### src/rtl/dm_cache_ctrl.sv
// Direct-mapped, write-through, no-write-allocate cache controller.
// One word per line; misses and all writes go to main memory over a req/ack handshake.
module dm_cache_ctrl #(
  parameter int ADDR_W  = 32,
  parameter int INDEX_W = 4,
  parameter int CNT_W   = 16
) (
  input  logic              clk,
  input  logic              reset,
  input  logic [ADDR_W-1:0] address,
  input  logic              r_w,
  input  logic [31:0]       wdata,
  output logic              hit_miss,
  output logic [31:0]       data,
  output logic              mem_req,
  output logic              mem_we,
  output logic [ADDR_W-1:0] mem_addr,
  output logic [31:0]       mem_wdata,
  input  logic [31:0]       mem_rdata,
  input  logic              mem_ack,
  output logic [CNT_W-1:0]  hit_count,
  output logic [CNT_W-1:0]  miss_count
);

  localparam int LINES = 1 << INDEX_W;
  localparam int TAG_W = ADDR_W - INDEX_W - 2;
  localparam logic [CNT_W-1:0] CNT_ONE = CNT_W'(1);

  typedef enum logic [1:0] {IDLE, REFILL, WRITE} state_t;

  state_t state, state_nxt;

  logic [LINES-1:0] valid_q;
  logic [TAG_W-1:0] tag_arr [LINES];
  logic [31:0]      data_arr [LINES];

  logic [INDEX_W-1:0] req_idx, fill_idx, arr_idx;
  logic [TAG_W-1:0]   req_tag, fill_tag;
  logic               lookup_hit;
  logic               arr_we, tag_we, valid_set;
  logic [31:0]        arr_data;

  logic              hit_miss_d, mem_req_d, mem_we_d;
  logic [31:0]       data_d, mem_wdata_d;
  logic [ADDR_W-1:0] mem_addr_d;
  logic [CNT_W-1:0]  hit_cnt_d, miss_cnt_d;

  // Byte offset is irrelevant for whole-word accesses.
  logic addr_unused;
  assign addr_unused = &address[1:0];

  assign req_idx    = address[INDEX_W+1:2];
  assign req_tag    = address[ADDR_W-1:INDEX_W+2];
  // Refill uses the latched memory address, not the (ignored) live request.
  assign fill_idx   = mem_addr[INDEX_W+1:2];
  assign fill_tag   = mem_addr[ADDR_W-1:INDEX_W+2];
  assign lookup_hit = valid_q[req_idx] && (tag_arr[req_idx] == req_tag);

  always_comb begin
    state_nxt   = state;
    hit_miss_d  = hit_miss;
    data_d      = data;
    mem_req_d   = mem_req;
    mem_we_d    = mem_we;
    mem_addr_d  = mem_addr;
    mem_wdata_d = mem_wdata;
    hit_cnt_d   = hit_count;
    miss_cnt_d  = miss_count;
    arr_we      = 1'b0;
    tag_we      = 1'b0;
    valid_set   = 1'b0;
    arr_idx     = req_idx;
    arr_data    = wdata;

    unique case (state)
      IDLE: begin
        if (!r_w && lookup_hit) begin
          hit_miss_d = 1'b0;
          data_d     = data_arr[req_idx];
          if (hit_count != '1) hit_cnt_d = hit_count + CNT_ONE;
        end else begin
          hit_miss_d = 1'b1;
          mem_req_d  = 1'b1;
          mem_we_d   = r_w;
          mem_addr_d = {address[ADDR_W-1:2], 2'b00};
          if (r_w) begin
            mem_wdata_d = wdata;
            arr_we      = lookup_hit;
            state_nxt   = WRITE;
          end else begin
            if (miss_count != '1) miss_cnt_d = miss_count + CNT_ONE;
            state_nxt = REFILL;
          end
        end
      end
      REFILL: begin
        if (mem_ack) begin
          arr_we     = 1'b1;
          tag_we     = 1'b1;
          valid_set  = 1'b1;
          arr_idx    = fill_idx;
          arr_data   = mem_rdata;
          data_d     = mem_rdata;
          hit_miss_d = 1'b0;
          mem_req_d  = 1'b0;
          state_nxt  = IDLE;
        end
      end
      WRITE: begin
        if (mem_ack) begin
          data_d     = mem_wdata;
          hit_miss_d = 1'b0;
          mem_req_d  = 1'b0;
          state_nxt  = IDLE;
        end
      end
      default: state_nxt = IDLE;
    endcase
  end

  always_ff @(posedge clk or negedge reset) begin
    if (!reset) begin
      state      <= IDLE;
      valid_q    <= '0;
      hit_miss   <= 1'b1;
      data       <= '0;
      mem_req    <= 1'b0;
      mem_we     <= 1'b0;
      mem_addr   <= '0;
      mem_wdata  <= '0;
      hit_count  <= '0;
      miss_count <= '0;
    end else begin
      state      <= state_nxt;
      hit_miss   <= hit_miss_d;
      data       <= data_d;
      mem_req    <= mem_req_d;
      mem_we     <= mem_we_d;
      mem_addr   <= mem_addr_d;
      mem_wdata  <= mem_wdata_d;
      hit_count  <= hit_cnt_d;
      miss_count <= miss_cnt_d;
      if (valid_set) valid_q[fill_idx] <= 1'b1;
    end
  end

  // Tag/data storage needs no reset; valid bits gate every use.
  always_ff @(posedge clk) begin
    if (arr_we) data_arr[arr_idx] <= arr_data;
    if (tag_we) tag_arr[arr_idx]  <= fill_tag;
  end

endmodule

### config.mk
export PLATFORM = ihp-sg13g2
export DESIGN_NAME = dm_cache_ctrl
export DESIGN_NICKNAME = d
export VERILOG_FILES = /design/src/rtl/dm_cache_ctrl.sv
export SDC_FILE = /design/constraint.sdc
export NUM_CORES = 1
export LEC_CHECK = 0
export BUFFER_PORTS_ARGS = -buffer_cell sg13g2_buf_2
export CELL_PAD_IN_SITES_DETAIL_PLACEMENT = 1
export CELL_PAD_IN_SITES_GLOBAL_PLACEMENT = 2
export CORE_ASPECT_RATIO = 0.5
export CORE_MARGIN = 35
export CORE_UTILIZATION = 48
export CTS_BUF_LIST = sg13g2_buf_8
export DETAILED_ROUTE_END_ITERATION = 10
export PLACE_DENSITY_LB_ADDON = 0.25
export SLEW_MARGIN = 20
export SYNTH_ARGS = -nofsm -noshare
export SYNTH_HDL_FRONTEND = slang
export SYNTH_SLANG_ARGS = --single-unit
### constraint.sdc
create_clock -name clk -period 3.07 [get_ports clk]
set_clock_uncertainty 0.1 [all_clocks]
set_input_delay 0.307 -clock clk [delete_from_list [all_inputs] [get_ports clk]]
set_output_delay 0.307 -clock clk [all_outputs]
set_load 0.02 [all_outputs]
### ihp-sg13g2_excerpts/config.mk
# Some lines of ihp-sg13g2/config.mk
# The design's config.mk overrides what is set with ?=.
export DONT_USE_CELLS += \
sg13g2_lgcp_1 \
sg13g2_sighold \
sg13g2_slgcp_1 \
sg13g2_dfrbp_2
export MIN_ROUTING_LAYER    ?= Metal2
export MAX_ROUTING_LAYER    ?= Metal5
### ihp-sg13g2_excerpts/tech.lef
# Some lines of ihp-sg13g2/lef/sg13g2_tech.lef
LAYER Metal2
  TYPE ROUTING ;
  DIRECTION VERTICAL ;
  PITCH 0.48 ;
  WIDTH 0.20 ;
END Metal2
LAYER Metal3
  TYPE ROUTING ;
  DIRECTION HORIZONTAL ;
  PITCH 0.42 ;
  WIDTH 0.20 ;
END Metal3
LAYER Metal4
  TYPE ROUTING ;
  DIRECTION VERTICAL ;
  PITCH 0.48 ;
  WIDTH 0.20 ;
END Metal4
LAYER Metal5
  TYPE ROUTING ;
  DIRECTION HORIZONTAL ;
  PITCH 0.42 ;
  WIDTH 0.20 ;
END Metal5
# Some lines of ihp-sg13g2/lef/sg13g2_stdcell.lef
SITE CoreSite
  CLASS CORE ;
  SIZE 0.48 BY 3.78 ;
END CoreSite
### ihp-sg13g2_excerpts/setRC.tcl
# Some lines of ihp-sg13g2/setRC.tcl
# Resistance in kohm and capacitance in pF, per um of wire. Final timing uses extracted values instead.
set_layer_rc -layer Metal2 -resistance 2.53519E-03 -capacitance 1.69121E-04
set_layer_rc -layer Metal3 -resistance 1.54329E-03 -capacitance 1.82832E-04
set_layer_rc -layer Metal4 -resistance 6.31424E-04 -capacitance 1.66454E-04
set_layer_rc -layer Metal5 -resistance 6.84051E-04 -capacitance 8.57431E-05
set_wire_rc -signal -resistance 2.07259E-03 -capacitance 1.73072E-04
set_wire_rc -clock -resistance 2.48603E-03 -capacitance 1.44812E-04
### ihp-sg13g2_excerpts/cells.lib
/* Parts of the Liberty data used for synthesis and timing (excerpt, values as in the source). It
   holds, for a selection of cell families, the type with the most instances after synthesis of run
   1. Some cells of the worst setup path after layout of run 1 are included. Some of that path's
   arcs have their delay table, with only the index points near the path's slews and loads. Of an
   arc's conditions, only those that set its delay on the path are kept. Further tables are
   examples, with their first few index points only. Everything else is left out. */
/* ihp-sg13g2/lib/sg13g2_stdcell_typ_1p20V_25C.lib */
library (sg13g2_stdcell_typ_1p20V_25C) {
  delay_model : table_lookup;
  capacitive_load_unit (1,pf);
  leakage_power_unit : "1pW";
  time_unit : "1ns";
  voltage_unit : "1V";
  nom_temperature : 25;
  nom_voltage : 1.2;
  operating_conditions (sg13g2_stdcell_typ_1p20V_25C) {
    process : 1;
    temperature : 25;
    voltage : 1.2;
  }
  lu_table_template (TIMING_DELAY_7x7ds1) {
    variable_1 : input_net_transition;
    variable_2 : total_output_net_capacitance;
  }
  power_lut_template (passive_POWER_7x1ds1) {
    variable_1 : input_transition_time;
  }
  cell (sg13g2_a21oi_1) {
    area : 9.072;
    cell_leakage_power : 114.477;
    pin (Y) {
      direction : "output";
      function : "!((A1*A2)+B1)";
    }
    pin (A1) {
      direction : "input";
      capacitance : 0.00301392;
    }
    pin (A2) {
      direction : "input";
      capacitance : 0.00304949;
    }
    pin (B1) {
      direction : "input";
      capacitance : 0.00287829;
    }
  }
  cell (sg13g2_and4_1) {
    area : 14.5152;
    pin (X) {
      direction : "output";
      function : "(A*B*C*D)";
      timing () {
        related_pin : "A";
        timing_sense : positive_unate;
        timing_type : combinational;
        cell_rise (TIMING_DELAY_7x7ds1) {
          index_1 ("0.0186, 0.0966");
          index_2 ("0.001, 0.0234, 0.039");
          values ( \
            "0.113783, 0.19665, 0.242218", \
            "0.14386, 0.227413, 0.2729" \
          );
        }
      }
    }
    pin (A) {
      direction : "input";
      capacitance : 0.00236977;
    }
    pin (B) {
      direction : "input";
      capacitance : 0.00249579;
    }
    pin (C) {
      direction : "input";
      capacitance : 0.00249119;
    }
    pin (D) {
      direction : "input";
      capacitance : 0.00249915;
    }
  }
  cell (sg13g2_buf_1) {
    area : 7.2576;
    cell_leakage_power : 110.317;
    pin (X) {
      direction : "output";
      function : "A";
    }
    pin (A) {
      direction : "input";
      capacitance : 0.00226339;
    }
  }
  cell (sg13g2_buf_4) {
    area : 14.5152;
    pin (X) {
      direction : "output";
      function : "A";
      timing () {
        related_pin : "A";
        timing_sense : positive_unate;
        timing_type : combinational;
        cell_fall (TIMING_DELAY_7x7ds1) {
          index_1 ("0.0186, 0.0966, 0.174, 0.3294, 0.6408");
          index_2 ("0.001, 0.0936");
          values ( \
            "0.0624446, 0.126646", \
            "0.0998451, 0.165055", \
            "0.124525, 0.191821", \
            "0.159644, 0.231784", \
            "0.206049, 0.287523" \
          );
        }
      }
    }
    pin (A) {
      direction : "input";
      capacitance : 0.00370215;
    }
  }
  cell (sg13g2_dfrbpq_1) {
    area : 48.9888;
    cell_leakage_power : 510.516;
    pin (Q) {
      direction : "output";
      function : "IQ";
    }
    pin (CLK) {
      direction : "input";
      capacitance : 0.00276968;
      internal_power () {
        rise_power (passive_POWER_7x1ds1) {
          index_1 ("0.0186, 0.0966, 0.174");
          values ( \
            "0.0110468, 0.0106605, 0.0106869" \
          );
        }
      }
    }
    pin (D) {
      direction : "input";
      capacitance : 0.00141962;
    }
    pin (RESET_B) {
      direction : "input";
      capacitance : 0.00508666;
    }
    ff (IQ,IQN) {
      clear : "RESET_B'";
      clocked_on : "CLK";
      next_state : "D";
    }
  }
  cell (sg13g2_mux2_1) {
    area : 18.144;
    cell_leakage_power : 246.339;
    pin (X) {
      direction : "output";
      function : "(!S*A0)+(S*A1)";
      timing () {
        related_pin : "S";
        timing_sense : negative_unate;
        timing_type : combinational;
        when : "(A0 * !A1)";
        cell_rise (TIMING_DELAY_7x7ds1) {
          index_1 ("0.0186, 0.0966");
          index_2 ("0.001, 0.0234");
          values ( \
            "0.115562, 0.184804", \
            "0.148863, 0.218209" \
          );
        }
      }
    }
    pin (A0) {
      direction : "input";
      capacitance : 0.00278055;
    }
    pin (A1) {
      direction : "input";
      capacitance : 0.00288461;
    }
    pin (S) {
      direction : "input";
      capacitance : 0.00505031;
    }
  }
  cell (sg13g2_nand3_1) {
    area : 9.072;
    cell_leakage_power : 87.1848;
    pin (Y) {
      direction : "output";
      function : "!(A*B*C)";
    }
    pin (A) {
      direction : "input";
      capacitance : 0.00287977;
    }
    pin (B) {
      direction : "input";
      capacitance : 0.00300949;
    }
    pin (C) {
      direction : "input";
      capacitance : 0.00297917;
    }
  }
  cell (sg13g2_nand4_1) {
    area : 10.8864;
    pin (Y) {
      direction : "output";
      function : "!(A*B*C*D)";
      timing () {
        related_pin : "A";
        timing_sense : negative_unate;
        timing_type : combinational;
        cell_fall (TIMING_DELAY_7x7ds1) {
          index_1 ("0.0966, 0.174, 0.3294");
          index_2 ("0.001, 0.0234");
          values ( \
            "0.0832838, 0.269501", \
            "0.101703, 0.302745", \
            "0.128065, 0.362824" \
          );
        }
      }
    }
    pin (A) {
      direction : "input";
      capacitance : 0.00287103;
    }
    pin (B) {
      direction : "input";
      capacitance : 0.00301034;
    }
    pin (C) {
      direction : "input";
      capacitance : 0.00302907;
    }
    pin (D) {
      direction : "input";
      capacitance : 0.00299934;
    }
  }
  cell (sg13g2_nor4_2) {
    area : 21.7728;
    pin (Y) {
      direction : "output";
      function : "!(A+B+C+D)";
      timing () {
        related_pin : "B";
        timing_sense : negative_unate;
        timing_type : combinational;
        cell_rise (TIMING_DELAY_7x7ds1) {
          index_1 ("0.0186, 0.0966");
          index_2 ("0.001, 0.0468, 0.078");
          values ( \
            "0.106402, 0.381209, 0.565723", \
            "0.131772, 0.407908, 0.592791" \
          );
        }
      }
    }
    pin (A) {
      direction : "input";
      capacitance : 0.00575888;
    }
    pin (B) {
      direction : "input";
      capacitance : 0.00571716;
    }
    pin (C) {
      direction : "input";
      capacitance : 0.00567206;
    }
    pin (D) {
      direction : "input";
      capacitance : 0.00553397;
    }
  }
  cell (sg13g2_xnor2_1) {
    area : 14.5152;
    pin (Y) {
      direction : "output";
      function : "!(A^B)";
      timing () {
        related_pin : "B";
        timing_sense : non_unate;
        timing_type : combinational;
        cell_rise (TIMING_DELAY_7x7ds1) {
          index_1 ("0.0186, 0.0966, 0.174");
          index_2 ("0.001, 0.0234");
          values ( \
            "0.04714, 0.18021", \
            "0.0754391, 0.216223", \
            "0.0931871, 0.250497" \
          );
        }
      }
    }
    pin (A) {
      direction : "input";
      capacitance : 0.00562179;
    }
    pin (B) {
      direction : "input";
      capacitance : 0.00508831;
    }
  }
}
# Word level (Yosys, flattened, before mapping)
# Memory sizes are Yosys's and may differ from the RTL's.
# Index checks and enable logic that the tools add are counted.
# totals
register_bits	147
in_bits	100
out_inout_bits	131
elab_cells	76
ram_bits	928
n_memories	2
# classes
muxes	30
order_cmp	3
eq_ne	10
bitwise_logic	3
n_reduce_logical	16
add_sub_neg	2
# mem_list
name	depth	width	rd	rd_clocked_by_memory_dff	wr	line_no	source
data_arr	16	32	1	0	1	35	logic [31:0] data_arr [LINES];
tag_arr	16	26	1	0	1	34	logic [TAG_W-1:0] tag_arr [LINES];
# op_table
op	n
32-bit 2-to-1 mux	5
32-bit one-hot mux with 3 select lines	1
16-bit by 1-bit adder with 16-bit output (second input constant)	2
16-bit != test (second input constant)	2
26-bit == test	1
16-bit OR	1
1-bit 2-to-1 mux	13
4-bit by 5-bit < comparator with 1-bit output (second input constant)	2
3-bit AND reduction	3
4-bit 2-to-1 mux	2
2-bit != test (second input constant)	4
4-bit AND reduction	2
2-bit 2-to-1 mux	3
1-bit one-hot mux with 2 select lines	3
2-bit AND reduction	3
1-bit binary-select mux with 4-bit select	1
1-bit demux with 4-bit select	1
4-bit by 1-bit greater-or-equal comparator with 1-bit output (second input constant)	1
2-bit one-hot mux with 2 select lines	1
1-bit logical AND	3
3-bit nonzero test	1
2-bit by 1-bit == test with 1-bit output (second input constant)	1
2-bit == test (second input constant)	1
2-bit logical NOT	1
5 further kinds	6

# Logic depth before layout (Yosys ltp)
# Gate-level depths: netlist of run 1.
# depth
depth_word	8
mapped_depth	16
ltp_nobuf	9

# Least setup slack after synthesis of run 1
# No wires, ideal clock.
# synth_timing
kind	input to register
start	in address[5]
end	mem data_arr[10][10]
setup_time_ps	118
path_slack_ps	819
cell_stages	14
arrival_ps	2033
n_path_buf	5
required_ps	2852
path_cell_list	buf_8 > buf_8 > mux4_1 > mux4_1 > xor2_1 > a21oi_1 > and4_1 > nand4_1 > buf_4 > nor4_2 > a21oi_1 > buf_4 > buf_16 > mux2_1
# synth_via
elab_chain_len	8
elab_cells_between_ends	13
classes_between	1 x eq/ne; 9 x mux; 2 x reduce/logical; 1 x memory
# synth_lines
element	line_no	source
start, declared	10	input logic [ADDR_W-1:0] address,
memory read 16 x 26 bit or 1-bit binary-select mux with 4-bit select (tied branches)	n/a	
26-bit == test or 1-bit 2-to-1 mux (tied branches)	57	assign lookup_hit = valid_q[req_idx] && (tag_arr[req_idx] == req_tag);
1-bit logical AND	57	
1-bit 2-to-1 mux or 1-bit logical AND (tied branches)	86, 77	
1-bit 2-to-1 mux	77	if (!r_w && lookup_hit) begin
1-bit one-hot mux with 2 select lines	75	unique case (state)
1-bit 2-to-1 mux	149	if (arr_we) data_arr[arr_idx] <= arr_data;
1-bit 2-to-1 mux (not written as such)	149	
end, declared	35	
# Several ways; a longest one is shown, not always the timed one. The select of a mux whose other input is x is not followed.

# Worst setup path after layout of run 1
# layout_timing
start	in address[2]
end	mem data_arr[0][1]
# Same word-level chain as after synthesis.

# The excerpt's cells in the synthesized netlist of run 1
# synth_cells_by_type
cell	n	area_um2
mux2_1	1152	20901.9
dfrbpq_1	1075	52663.0
buf_1	257	1865.2
nand3_1	86	780.2
a21oi_1	58	526.2
and4_1	45	653.2
nand4_1	39	424.6
buf_4	34	493.5
xnor2_1	33	479.0
nor4_2	5	108.9
other types (26)	637	14718.2
all cells	3421	93613.8

# Worst setup path after layout of run 1, arc by arc
# With extracted wires. A load is pins plus wire; the timer also models wire resistance, so a delay can differ from the table's value at that load.
# layout_path_start
kind	input to register
input_arrival_ns	0.3070
# layout_path_arcs
cell	pins	edge_in_out	wire_delay_in_ns	in_slew_ns	fanout	load_cap_pF	arc_delay_ns
buf_2	A->X	rise->rise	0.0001	0.0002	2	0.0343	0.0976
buf_8	A->X	rise->rise	0.0006	0.0786	8	0.0855	0.1171
buf_2	A->X	rise->rise	0.0035	0.0562	8	0.0715	0.1775
buf_2	A->X	rise->rise	0.0036	0.1519	8	0.0866	0.2378
mux4_1	S0->X	rise->fall	0.0021	0.1824	1	0.0070	0.2834
mux4_1	A0->X	fall->fall	0.0001	0.0508	1	0.0066	0.1932
xnor2_1	B->Y	fall->rise	0.0000	0.0482	1	0.0046	0.0800
and4_1	A->X	rise->rise	0.0000	0.0710	2	0.0243	0.2194
nand4_1	A->Y	rise->fall	0.0010	0.1172	1	0.0144	0.2019
buf_4	A->X	fall->fall	0.0003	0.1936	5	0.0355	0.1540
nor4_2	B->Y	fall->rise	0.0007	0.0460	4	0.0195	0.2262
a21oi_1	A2->Y	rise->fall	0.0002	0.2519	1	0.0232	0.2332
buf_8	A->X	fall->fall	0.0008	0.2453	8	0.1160	0.1797
buf_4	A->X	fall->fall	0.0016	0.0674	5	0.0439	0.1156
mux2_1	S->X	fall->rise	0.0002	0.0479	1	0.0032	0.1349
# layout_capture
arrival_ns	2.9733
required_ns	3.3235
path_slack_ns	0.3502

==> results of run 1 <==
[kinds of logic after synthesis]
group,share of synthesized area (%)
mux,32.7
flops,56.3
buf+inv,5.37
simple gates,3.83
compound gates,1.06
xor+xnor,0.806
other cells,0.0155
[layer usage]
metal,vias up,wire length (um)
Metal5,-,0
Metal3,292,89600
Metal2,15000,109000
Metal1,15900,-
Metal4,0,2590
[registers in the layout, summed over array words and instances (netlist names)]
register,flops
tag_arr,416
mem_wdata,32
state,2
mem_addr,30
mem_req,1
data,32
valid_q,16
hit_miss,1
miss_count,16
mem_we,1
data_arr,512
hit_count,16
[synth_stat cells, types with 34 or more instances]
cell type,number
nand4_1,39
dfrbpq_1,1075
buf_4,34
nand2_1,59
mux2_1,1152
buf_1,257
o21ai_1,38
and4_1,45
a21oi_1,58
buf_8,56
mux4_1,254
nand3_1,86
[metrics by stage]
stage	setup WS, ns	total power, uW	utilization, %	setup TNS [ns]
final	0.350	44400	57.3	0
after global routing	0.132	46100	57.3	0
after CTS	0.300	44600	57.3	0
after detailed placement	-0.171	36200	54.2	-33.39
after global placement	-0.124	35800	54.2	-23.27
after floorplan	0.819	33000	-	0
[power by group through the flow]
stage | Combinational [uW] | Clock (uW) | Sequential [uW]
floorplan | 6100 | 0 | 26900
global placement | 8620 | 0 | 27200
detailed placement | 8830 | 0 | 27400
CTS | 8990 | 8390 | 27200
global route | 9680 | 8930 | 27500
finish | 8930 | 8320 | 27200
[critical path, stage by stage]
cell and delay [ns]:
buf_2 0.10, buf_8 0.12, buf_2 0.18, buf_2 0.24
mux4_1 0.28, mux4_1 0.19, xnor2_1 0.08, and4_1 0.22
nand4_1 0.20, buf_4 0.15, nor4_2 0.23, a21oi_1 0.23
buf_8 0.18, buf_4 0.12, mux2_1 0.13
[area by class of cell]
cell class                 instances  share of cell area [%]
timing repair buffer             872                    8.86
clock buffer                     191                    4.11
inverter                          15                  0.0877
sequential                      1075                    48.0
clock inverter                     1                 0.00993
tie                              930                    6.16
multi-input combinational       1928                    32.7
[how the worst min path moves through the flow]
stage / from / end / slack [ns] / depth (start not counted)
after floorplan: valid_q[10] / valid_q[10] / 0.18 / 1
after global placement: miss_count[3] / miss_count[3] / 0.18 / 1
after detailed placement: hit_count[9] / hit_count[9] / 0.19 / 1
after CTS: reset / hit_count[9] / 0.02 / 1
after global routing: reset / hit_count[9] / 0.01 / 1
final: reset / hit_count[9] / 0.08 / 1
==> impl_metrics.env, run 1 <==
export IMPL_status="finished with violations"
export IMPL_violations="max-fanout violations"
export IMPL_globalRouteOverflowTotal=0
export IMPL_dieArea_mm2=0.266
export IMPL_ys_warn_count=1
export IMPL_cts_made_buffers=184
export IMPL_timing_slew_headroom_pct=66.4
export IMPL_nets=5106
export IMPL_min_path_type="input pin to asynchronous set/reset pin"
export IMPL_synth_area_mm2=0.0936
export IMPL_rr_worst_depth=13
export IMPL_grt_util_all_layers_pct=9.50
export IMPL_initial_core_util_pct=49.0
export IMPL_start_kind="input pin"
export IMPL_rsz0062_at_grt="false"
export IMPL_placed_area_mm2=0.104
export IMPL_area_growth_pct=17.1
export IMPL_htreeDepth=5
export IMPL_busiest_layer="Metal2"
export IMPL_fmax_ghz=0.368
export IMPL_clockPowerShare_pct=18.7
export IMPL_drc=0
export IMPL_setup_viol=0
export IMPL_tightest_slew_ns=0.842
export IMPL_die_width_um=695
export IMPL_multi_input_area_mm2=0.0359
export IMPL_drt_iter0_markers=1306
export IMPL_placed_cells=4730
export IMPL_ys_top_cells_by_area="dfrbpq_1, mux2_1, mux4_1, buf_1, buf_8"
export IMPL_final_common_cell="mux2_1"
export IMPL_worst_hold_slack_ns=0.0823
export IMPL_design_area_mm2=0.110
export IMPL_rows=81
export IMPL_hold_buffers=90
export IMPL_drive_gt1_share_pct=12.1
export IMPL_p_sw_share_pct=21.6
export IMPL_sequentialPowerShare_pct=61.2
export IMPL_num_vias=31200
export IMPL_diodes=0
export IMPL_p_leak_uw=5.45
export IMPL_powerDensity_mw_per_mm2=405
export IMPL_internal_power_uw=34800
export IMPL_p_sw_uw=9580
export IMPL_nFillCells=10700
export IMPL_ff_latch_area_mm2=0.0527
export IMPL_grt_pass1_vias=35300
export IMPL_gr_usage_metal3_pct=15.6
export IMPL_ios=231
export IMPL_viasPerCell=6.23
export IMPL_timing_final_crit_share_pct=88.6
export IMPL_postCtsSetupBuffers=0
export IMPL_drv_cap=0
export IMPL_drv_fanout=1
export IMPL_path_class="input pin to flip-flop"
export IMPL_rrSetupSlack_ns=0.38
export IMPL_startpoint="address[2]"
export IMPL_tapcell_inserted=0
export IMPL_finalNonFillerCells=5012
export IMPL_avgSynthCellArea_um2=27.4
export IMPL_synth_cell_type_count=36
export IMPL_port_buffers=226
export IMPL_end_kind="flip-flop"
export IMPL_ys_seq_area_share_pct=56.3
export IMPL_cts_sinks=1075
export IMPL_required_ns=3.32
export IMPL_synthCells=3421
export IMPL_ys_ff_latch=1075
export IMPL_gp_congestion=0.472
export IMPL_ir_drop_mv=9.94
export IMPL_comb_power_share_pct=20.1
export IMPL_r2r_end="data_arr[0][1]"
export IMPL_antenna_found_initial=1
export IMPL_coreArea_mm2=0.191
export IMPL_die_y_um=382
export IMPL_wl_per_cell_um=40.1
export IMPL_first_pass_iters=5
export IMPL_r2r_start="tag_arr[14][12]"
export IMPL_path_clk_slew_ns=0.03
export IMPL_clock_latency_ns=0.49
export IMPL_cts_resized=0
export IMPL_cts_buffer_depth=4
export IMPL_grt_util_metal4_pct=0.125
export IMPL_crit_end="data_arr[0][1]"
export IMPL_hold_viol_final=0
export IMPL_drt_wl_total_um=201000
export IMPL_arrival_ns=2.97
export IMPL_postRouteAntennaNets=0
export IMPL_synth_ff_type="dfrbpq_1"
export IMPL_slew_violations=0
export IMPL_grt_pass1_wl_um=294000
export IMPL_grt_max_degree=17
export IMPL_layout_common_cells="mux2_1, dfrbpq_1, tiehi, buf_1, buf_2"
export IMPL_metal2_usage_pct=22.9
export IMPL_cts_tree="done"
export IMPL_min_period_ns=2.72
export IMPL_synth_top_area_share_pct=56.3
export IMPL_path_max_fanout=8
export IMPL_dp_hpwl_um=151000
export IMPL_cts_root_buffer="buf_8"
export IMPL_yosysTopAreaCell="dfrbpq_1"
Note: power is estimated with default switching activity, not from simulation.
==> run 2: changes to the inputs <==
--- a/config.mk
+++ b/config.mk
@@ -5,15 +5,16 @@
 export SDC_FILE = /design/constraint.sdc
 export NUM_CORES = 1
 export LEC_CHECK = 0
+export ABC_AREA = 1
 export BUFFER_PORTS_ARGS = -buffer_cell sg13g2_buf_2
 export CELL_PAD_IN_SITES_DETAIL_PLACEMENT = 1
 export CELL_PAD_IN_SITES_GLOBAL_PLACEMENT = 2
 export CORE_ASPECT_RATIO = 0.5
 export CORE_MARGIN = 35
-export CORE_UTILIZATION = 48
+export CORE_UTILIZATION = 43
 export CTS_BUF_LIST = sg13g2_buf_8
 export DETAILED_ROUTE_END_ITERATION = 10
-export PLACE_DENSITY_LB_ADDON = 0.25
+export PLACE_DENSITY_LB_ADDON = 0.1
 export SLEW_MARGIN = 20
 export SYNTH_ARGS = -nofsm -noshare
 export SYNTH_HDL_FRONTEND = slang
==> impl_metrics.env, run 2 <==
export IMPL_drive_gt1_share_pct=15.3
export IMPL_min_period_ns=2.79
export IMPL_powerDensity_mw_per_mm2=388
export IMPL_drt_wl_total_um=276000
export IMPL_initial_core_util_pct=43.6
export IMPL_diodes=0
export IMPL_htreeDepth=5
export IMPL_avgSynthCellArea_um2=16.0
export IMPL_ios=231
export IMPL_grt_max_degree=17
export IMPL_cts_tree="done"
export IMPL_rows=92
export IMPL_drv_fanout=1
export IMPL_timing_slew_headroom_pct=67.5
export IMPL_drt_iter0_markers=2133
export IMPL_arrival_ns=3.05
export IMPL_postRouteAntennaNets=0
export IMPL_path_clk_slew_ns=0.03
export IMPL_rsz0062_at_grt="false"
export IMPL_coreArea_mm2=0.245
export IMPL_cts_root_buffer="buf_8"
export IMPL_synth_cell_type_count=32
export IMPL_clock_latency_ns=0.49
export IMPL_ys_top_cells_by_area="dfrbpq_1, nand2_1, nand3_1, o21ai_1, nand2_2"
export IMPL_nFillCells=17100
export IMPL_hold_buffers=78
export IMPL_drv_cap=0
export IMPL_finalNonFillerCells=8538
export IMPL_synth_area_mm2=0.107
export IMPL_sequentialPowerShare_pct=58.2
export IMPL_cts_resized=0
export IMPL_die_width_um=776
export IMPL_grt_util_all_layers_pct=10.6
export IMPL_internal_power_uw=34600
export IMPL_area_growth_pct=13.0
export IMPL_globalRouteOverflowTotal=0
export IMPL_timing_final_crit_share_pct=90.9
export IMPL_path_max_fanout=8
export IMPL_yosys_cell_count_top_type="nand2_1"
export IMPL_fmax_ghz=0.358
export IMPL_gp_congestion=0.476
export IMPL_tightest_slew_ns=0.816
export IMPL_final_common_cell="nand2_1"
export IMPL_regMostFlops="data_arr"
export IMPL_placed_area_mm2=0.115
export IMPL_ir_drop_mv=19.4
export IMPL_p_sw_uw=12300
export IMPL_power_uw=47000
export IMPL_p_sw_share_pct=26.3
export IMPL_dp_hpwl_um=216000
export IMPL_yosysTopAreaCell="dfrbpq_1"
export IMPL_dieArea_mm2=0.328
export IMPL_violations="max-fanout violations"
export IMPL_comb_power_share_pct=23.7
export IMPL_synthCells=6707
export IMPL_largest_reg_flops=512
export IMPL_wl_per_cell_um=32.4
export IMPL_nets=8632
export IMPL_synth_ff_type="dfrbpq_1"
export IMPL_grt_pass1_wl_um=408000
export IMPL_ys_seq_area_share_pct=49.2
export IMPL_synth_commonest_cells="nand2_1, dfrbpq_1, nand3_1"
export IMPL_num_vias=49000
export IMPL_status="finished with violations"
export IMPL_min_path_type="input pin to flip-flop"
export IMPL_layout_common_cells="nand2_1, dfrbpq_1, nand3_1, tiehi, buf_1"
export IMPL_grt_pass1_vias=52400
export IMPL_path_class="input pin to flip-flop"
export IMPL_antenna_found_initial=4
export IMPL_port_buffers=226
export IMPL_first_pass_iters=5
export IMPL_drc=0
export IMPL_cts_sinks=1075
export IMPL_postCtsSetupBuffers=0
export IMPL_cts_made_buffers=184
export IMPL_viasPerCell=5.74
export IMPL_die_y_um=423
export IMPL_placed_cells=8268
export IMPL_start_kind="input pin"
export IMPL_finish_utilization_pct=49.3
export IMPL_slew_violations=0
export IMPL_clockPowerShare_pct=18.0
export IMPL_setup_viol=0
export IMPL_rrSetupSlack_ns=0.46
export IMPL_hold_viol_final=0
export IMPL_tapcell_inserted=0
export IMPL_ys_ff_latch=1075
export IMPL_p_leak_uw=7.60
export IMPL_design_area_mm2=0.121
export IMPL_synth_top_area_share_pct=49.2
export IMPL_required_ns=3.33
export IMPL_largest_registers="data_arr: 512 flops, tag_arr: 416 flops"
export IMPL_ys_warn_count=1
export IMPL_end_kind="flip-flop"
export IMPL_cts_buffer_depth=4
run 2: stage by stage:
step	hold slack [ns]	setup TNS (ns)	worst slack (ns)
floorplan	0.162	0	1.02
global placement	0.172	-8.01	-0.110
detailed placement	0.176	-20.64	-0.269
CTS	0.00617	0	0.333
global route	0.0115	0	0.113
finish	0.108	0	0.281
run 2: area by class of cell:
cell class | instances | area [um^2] | area share, %
Clock buffer | 191 | 4510 | 3.72
Multi-Input combinational cell | 4708 | 41400 | 34.2
Clock inverter | 1 | 10.9 | 0.00899
Inverter | 285 | 1570 | 1.30
Tie cell | 930 | 6750 | 5.58
Timing Repair Buffer | 1348 | 14100 | 11.7
Sequential cell | 1075 | 52700 | 43.5
run 2: worst paths after layout:
kind	start	endpoint	depth (start not counted)
min	mem_rdata[27]	data[27]	5
max reg2reg	tag_arr[10][3]	data_arr[3][21]	23
max in group asynchronous	reset	valid_q[8]	5
min reg2reg	data_arr[11][23]	data_arr[11][23]	2
min in group asynchronous	reset	mem_wdata[16]	2
max	address[2]	data_arr[3][21]	25
run 2: kinds of logic (layout without fill, tap and decap cells):
| logic type | Yosys count | count (layout) | share of synthesized area (%) |
|---|---|---|---|
| other | 2 | 930 | 0.0136 |
| AND/OR/NAND/NOR | 3645 | 3645 | 29.3 |
| AO/OA/AOI/OAI | 1030 | 1030 | 8.97 |
| XOR/XNOR | 33 | 33 | 0.447 |
| buffers and inverters | 922 | 1825 | 12.1 |
| flip-flops | 1075 | 1075 | 49.2 |
run 2: layer usage:
layer / track usage, % / wire [um]
Metal3: 18.0 / 126000
Metal2: 25.1 / 146000
Metal4: 0.0797 / 4290
Metal5: 0 / 56
run 2: power by group through the flow:
stage / clock (uW) / sequential (uW) / combinational, uW
after global routing: 9120 / 27700 / 12400
after floorplan: 0 / 27300 / 7690
after detailed placement: 0 / 27600 / 11100
after CTS: 8580 / 27400 / 11200
after global placement: 0 / 27400 / 10700
final: 8470 / 27400 / 11200
run 2: critical path, stage by stage:
cell	delay (ns)
buf_2	0.18
buf_2	0.19
buf_8	0.12
buf_2	0.13
nand3b_1	0.12
nand3b_1	0.07
nand3_1	0.12
nand2_1	0.06
nand2_1	0.06
nand2_1	0.04
nand2_1	0.16
buf_4	0.14
nor2_1	0.07
nand2_2	0.08
nor2_2	0.13
nand3_1	0.11
nand2_2	0.06
buf_8	0.10
buf_8	0.11
buf_8	0.11
buf_4	0.09
buf_1	0.13
buf_1	0.19
nand3_1	0.12
nand2_2	0.05
==> run 3: changes to the inputs <==
--- a/config.mk
+++ b/config.mk
@@ -14,7 +14,7 @@
 export CORE_UTILIZATION = 43
 export CTS_BUF_LIST = sg13g2_buf_8
 export DETAILED_ROUTE_END_ITERATION = 10
-export PLACE_DENSITY_LB_ADDON = 0.1
+export PLACE_DENSITY = 0.85
 export SLEW_MARGIN = 20
 export SYNTH_ARGS = -nofsm -noshare
 export SYNTH_HDL_FRONTEND = slang
==> constraint.sdc (replaced) <==
create_clock -name clk -period 3.07 [get_ports clk]
set_clock_uncertainty 0.1 [all_clocks]
set_input_delay 0.307 -clock clk [delete_from_list [all_inputs] [get_ports clk]]
set_output_delay 0.307 -clock clk [all_outputs]
set_load 0.005 [all_outputs]
==> impl_metrics.env, run 3 (synthesis results as in run 2) <==
export IMPL_fmax_ghz=0.365
export IMPL_drive_gt1_share_pct=15.3
export IMPL_cts_resized=0
export IMPL_p_sw_uw=11900
export IMPL_grt_pass1_vias=51600
export IMPL_largest_reg_flops=512
export IMPL_port_buffers=226
export IMPL_postRouteAntennaNets=0
export IMPL_postCtsSetupBuffers=0
export IMPL_cts_made_buffers=184
export IMPL_status="finished with violations"
export IMPL_slew_violations=0
export IMPL_rsz0062_at_grt="false"
export IMPL_tapcell_inserted=0
export IMPL_rrSetupSlack_ns=0.35
export IMPL_ios=231
export IMPL_drt_wl_total_um=267000
export IMPL_coreArea_mm2=0.245
export IMPL_start_kind="input pin"
export IMPL_drt_iter0_markers=2044
export IMPL_rows=92
export IMPL_ir_drop_mv=20.2
export IMPL_r2r_end="tag_arr[0][7]"
export IMPL_internal_power_uw=34800
export IMPL_placed_cells=8295
export IMPL_min_path_type="input pin to flip-flop"
export IMPL_cts_sinks=1075
export IMPL_p_sw_share_pct=25.5
export IMPL_tns_ns=0
export IMPL_regMostFlops="data_arr"
export IMPL_finish_utilization_pct=49.5
export IMPL_grt_max_degree=17
export IMPL_drc=0
export IMPL_antenna_found_initial=0
export IMPL_r2r_start="state[1]"
export IMPL_path_clk_slew_ns=0.04
export IMPL_htreeDepth=5
export IMPL_largest_registers="data_arr: 512 flops, tag_arr: 416 flops"
export IMPL_die_width_um=776
export IMPL_hold_viol_final=0
export IMPL_die_y_um=423
export IMPL_globalRouteOverflowTotal=0
export IMPL_arrival_ns=2.99
export IMPL_required_ns=3.32
export IMPL_timing_final_crit_share_pct=89.2
export IMPL_path_class="input pin to flip-flop"
export IMPL_finalNonFillerCells=8557
export IMPL_hold_depth=5
export IMPL_layout_common_cells="nand2_1, dfrbpq_1, nand3_1, tiehi, buf_1"
export IMPL_violations="max-fanout violations"
export IMPL_min_period_ns=2.74
export IMPL_dieArea_mm2=0.328
export IMPL_tightest_slew_ns=0.808
export IMPL_drv_cap=0
export IMPL_setup_viol=0
export IMPL_comb_power_share_pct=23.3
export IMPL_cts_root_buffer="buf_8"
export IMPL_wl_per_cell_um=31.2
export IMPL_cts_tree="done"
export IMPL_sequentialPowerShare_pct=58.5
export IMPL_drv_fanout=1
export IMPL_viasPerCell=5.64
export IMPL_worst_hold_slack_ns=0.0991
export IMPL_grt_util_all_layers_pct=10.3
export IMPL_clockPowerShare_pct=18.1
export IMPL_path_max_fanout=8
export IMPL_min_from="mem_rdata[11]"
export IMPL_dp_hpwl_um=209000
export IMPL_num_vias=48200
export IMPL_clock_latency_ns=0.50
export IMPL_powerDensity_mw_per_mm2=384
export IMPL_rr_worst_depth=11
export IMPL_area_growth_pct=13.5
export IMPL_first_pass_iters=5
export IMPL_gp_congestion=0.480
export IMPL_initial_core_util_pct=43.6
export IMPL_grt_pass1_wl_um=395000
export IMPL_cts_buffer_depth=4
export IMPL_nets=8650
export IMPL_end_kind="flip-flop"
export IMPL_timing_slew_headroom_pct=67.8
export IMPL_hold_path_end="data[11]"
export IMPL_p_leak_uw=7.59
export IMPL_final_common_cell="nand2_1"
export IMPL_hold_buffers=69
-- run 3: area by class of cell --
cell class	count	area [um^2]
timing repair buffer	1366	14600
clock buffer	191	4510
inverter	285	1570
sequential	1075	52700
clock inverter	1	10.9
antenna	1	5.44
tie	930	6750
fill	17100	124000
multi-input combinational	4708	41400
-- run 3: worst max-delay path, cell delays in order --
cell	delay [ns]
buf_2	0.17
buf_8	0.15
buf_8	0.07
buf_1	0.16
buf_1	0.11
nor2_1	0.04
nand3b_1	0.10
nand3_1	0.06
nand3_1	0.10
nand2_2	0.07
nor2_1	0.06
nor2_1	0.13
nand2_1	0.08
nor2_1	0.11
buf_8	0.11
nand2_2	0.05
nor2_2	0.11
nand3_1	0.13
buf_4	0.12
nand2_2	0.06
buf_16	0.11
buf_8	0.09
nand2_1	0.14
buf_1	0.12
buf_2	0.13
nand2_1	0.05
nand2_1	0.05
-- run 3: metal layers --
metal   wire length, um  global-route usage, %  vias up  share of wire (%)
Metal4             4960                  0.162        3                1.9
Metal3           121000                   17.1      570                 45
Metal5               47                      0        -              0.018
Metal1                -                      -    25500                  -
Metal2           141000                   24.4    22200                 53
-- run 3: power groups by stage --
stage / sequential (uW) / combinational [uW] / clock [uW]
final: 27300 / 10900 / 8470
after global routing: 27700 / 12200 / 9050
after CTS: 27300 / 11000 / 8520
after detailed placement: 27500 / 10800 / 0
after global placement: 27400 / 10500 / 0
after floorplan: 27000 / 7690 / 0
-- run 3: how the worst max path moves through the flow --
stage / startpoint / end / slack (ns) / cells after the start
2_1_floorplan: address[4] / data_arr[2][12] / 1.02 / 22
3_3_place_gp: address[2] / data_arr[15][18] / -0.13 / 25
3_5_place_dp: address[4] / data_arr[15][27] / -0.22 / 27
4_1_cts: address[4] / data_arr[15][27] / 0.32 / 27
5_1_grt: state[1] / tag_arr[0][7] / 0.03 / 11
6_report: address[4] / data_arr[15][27] / 0.33 / 27
-- run 3: per-stage QoR --
step | cell area (um^2) | power [uW] | worst slack [ns]
3_5_place_dp | 116000 | 38400 | -0.220
5_1_grt | 122000 | 48900 | 0.0290
3_3_place_gp | 116000 | 37900 | -0.130
2_1_floorplan | 114000 | 34700 | 1.02
6_report | 122000 | 46700 | 0.332
4_1_cts | 122000 | 46800 | 0.323
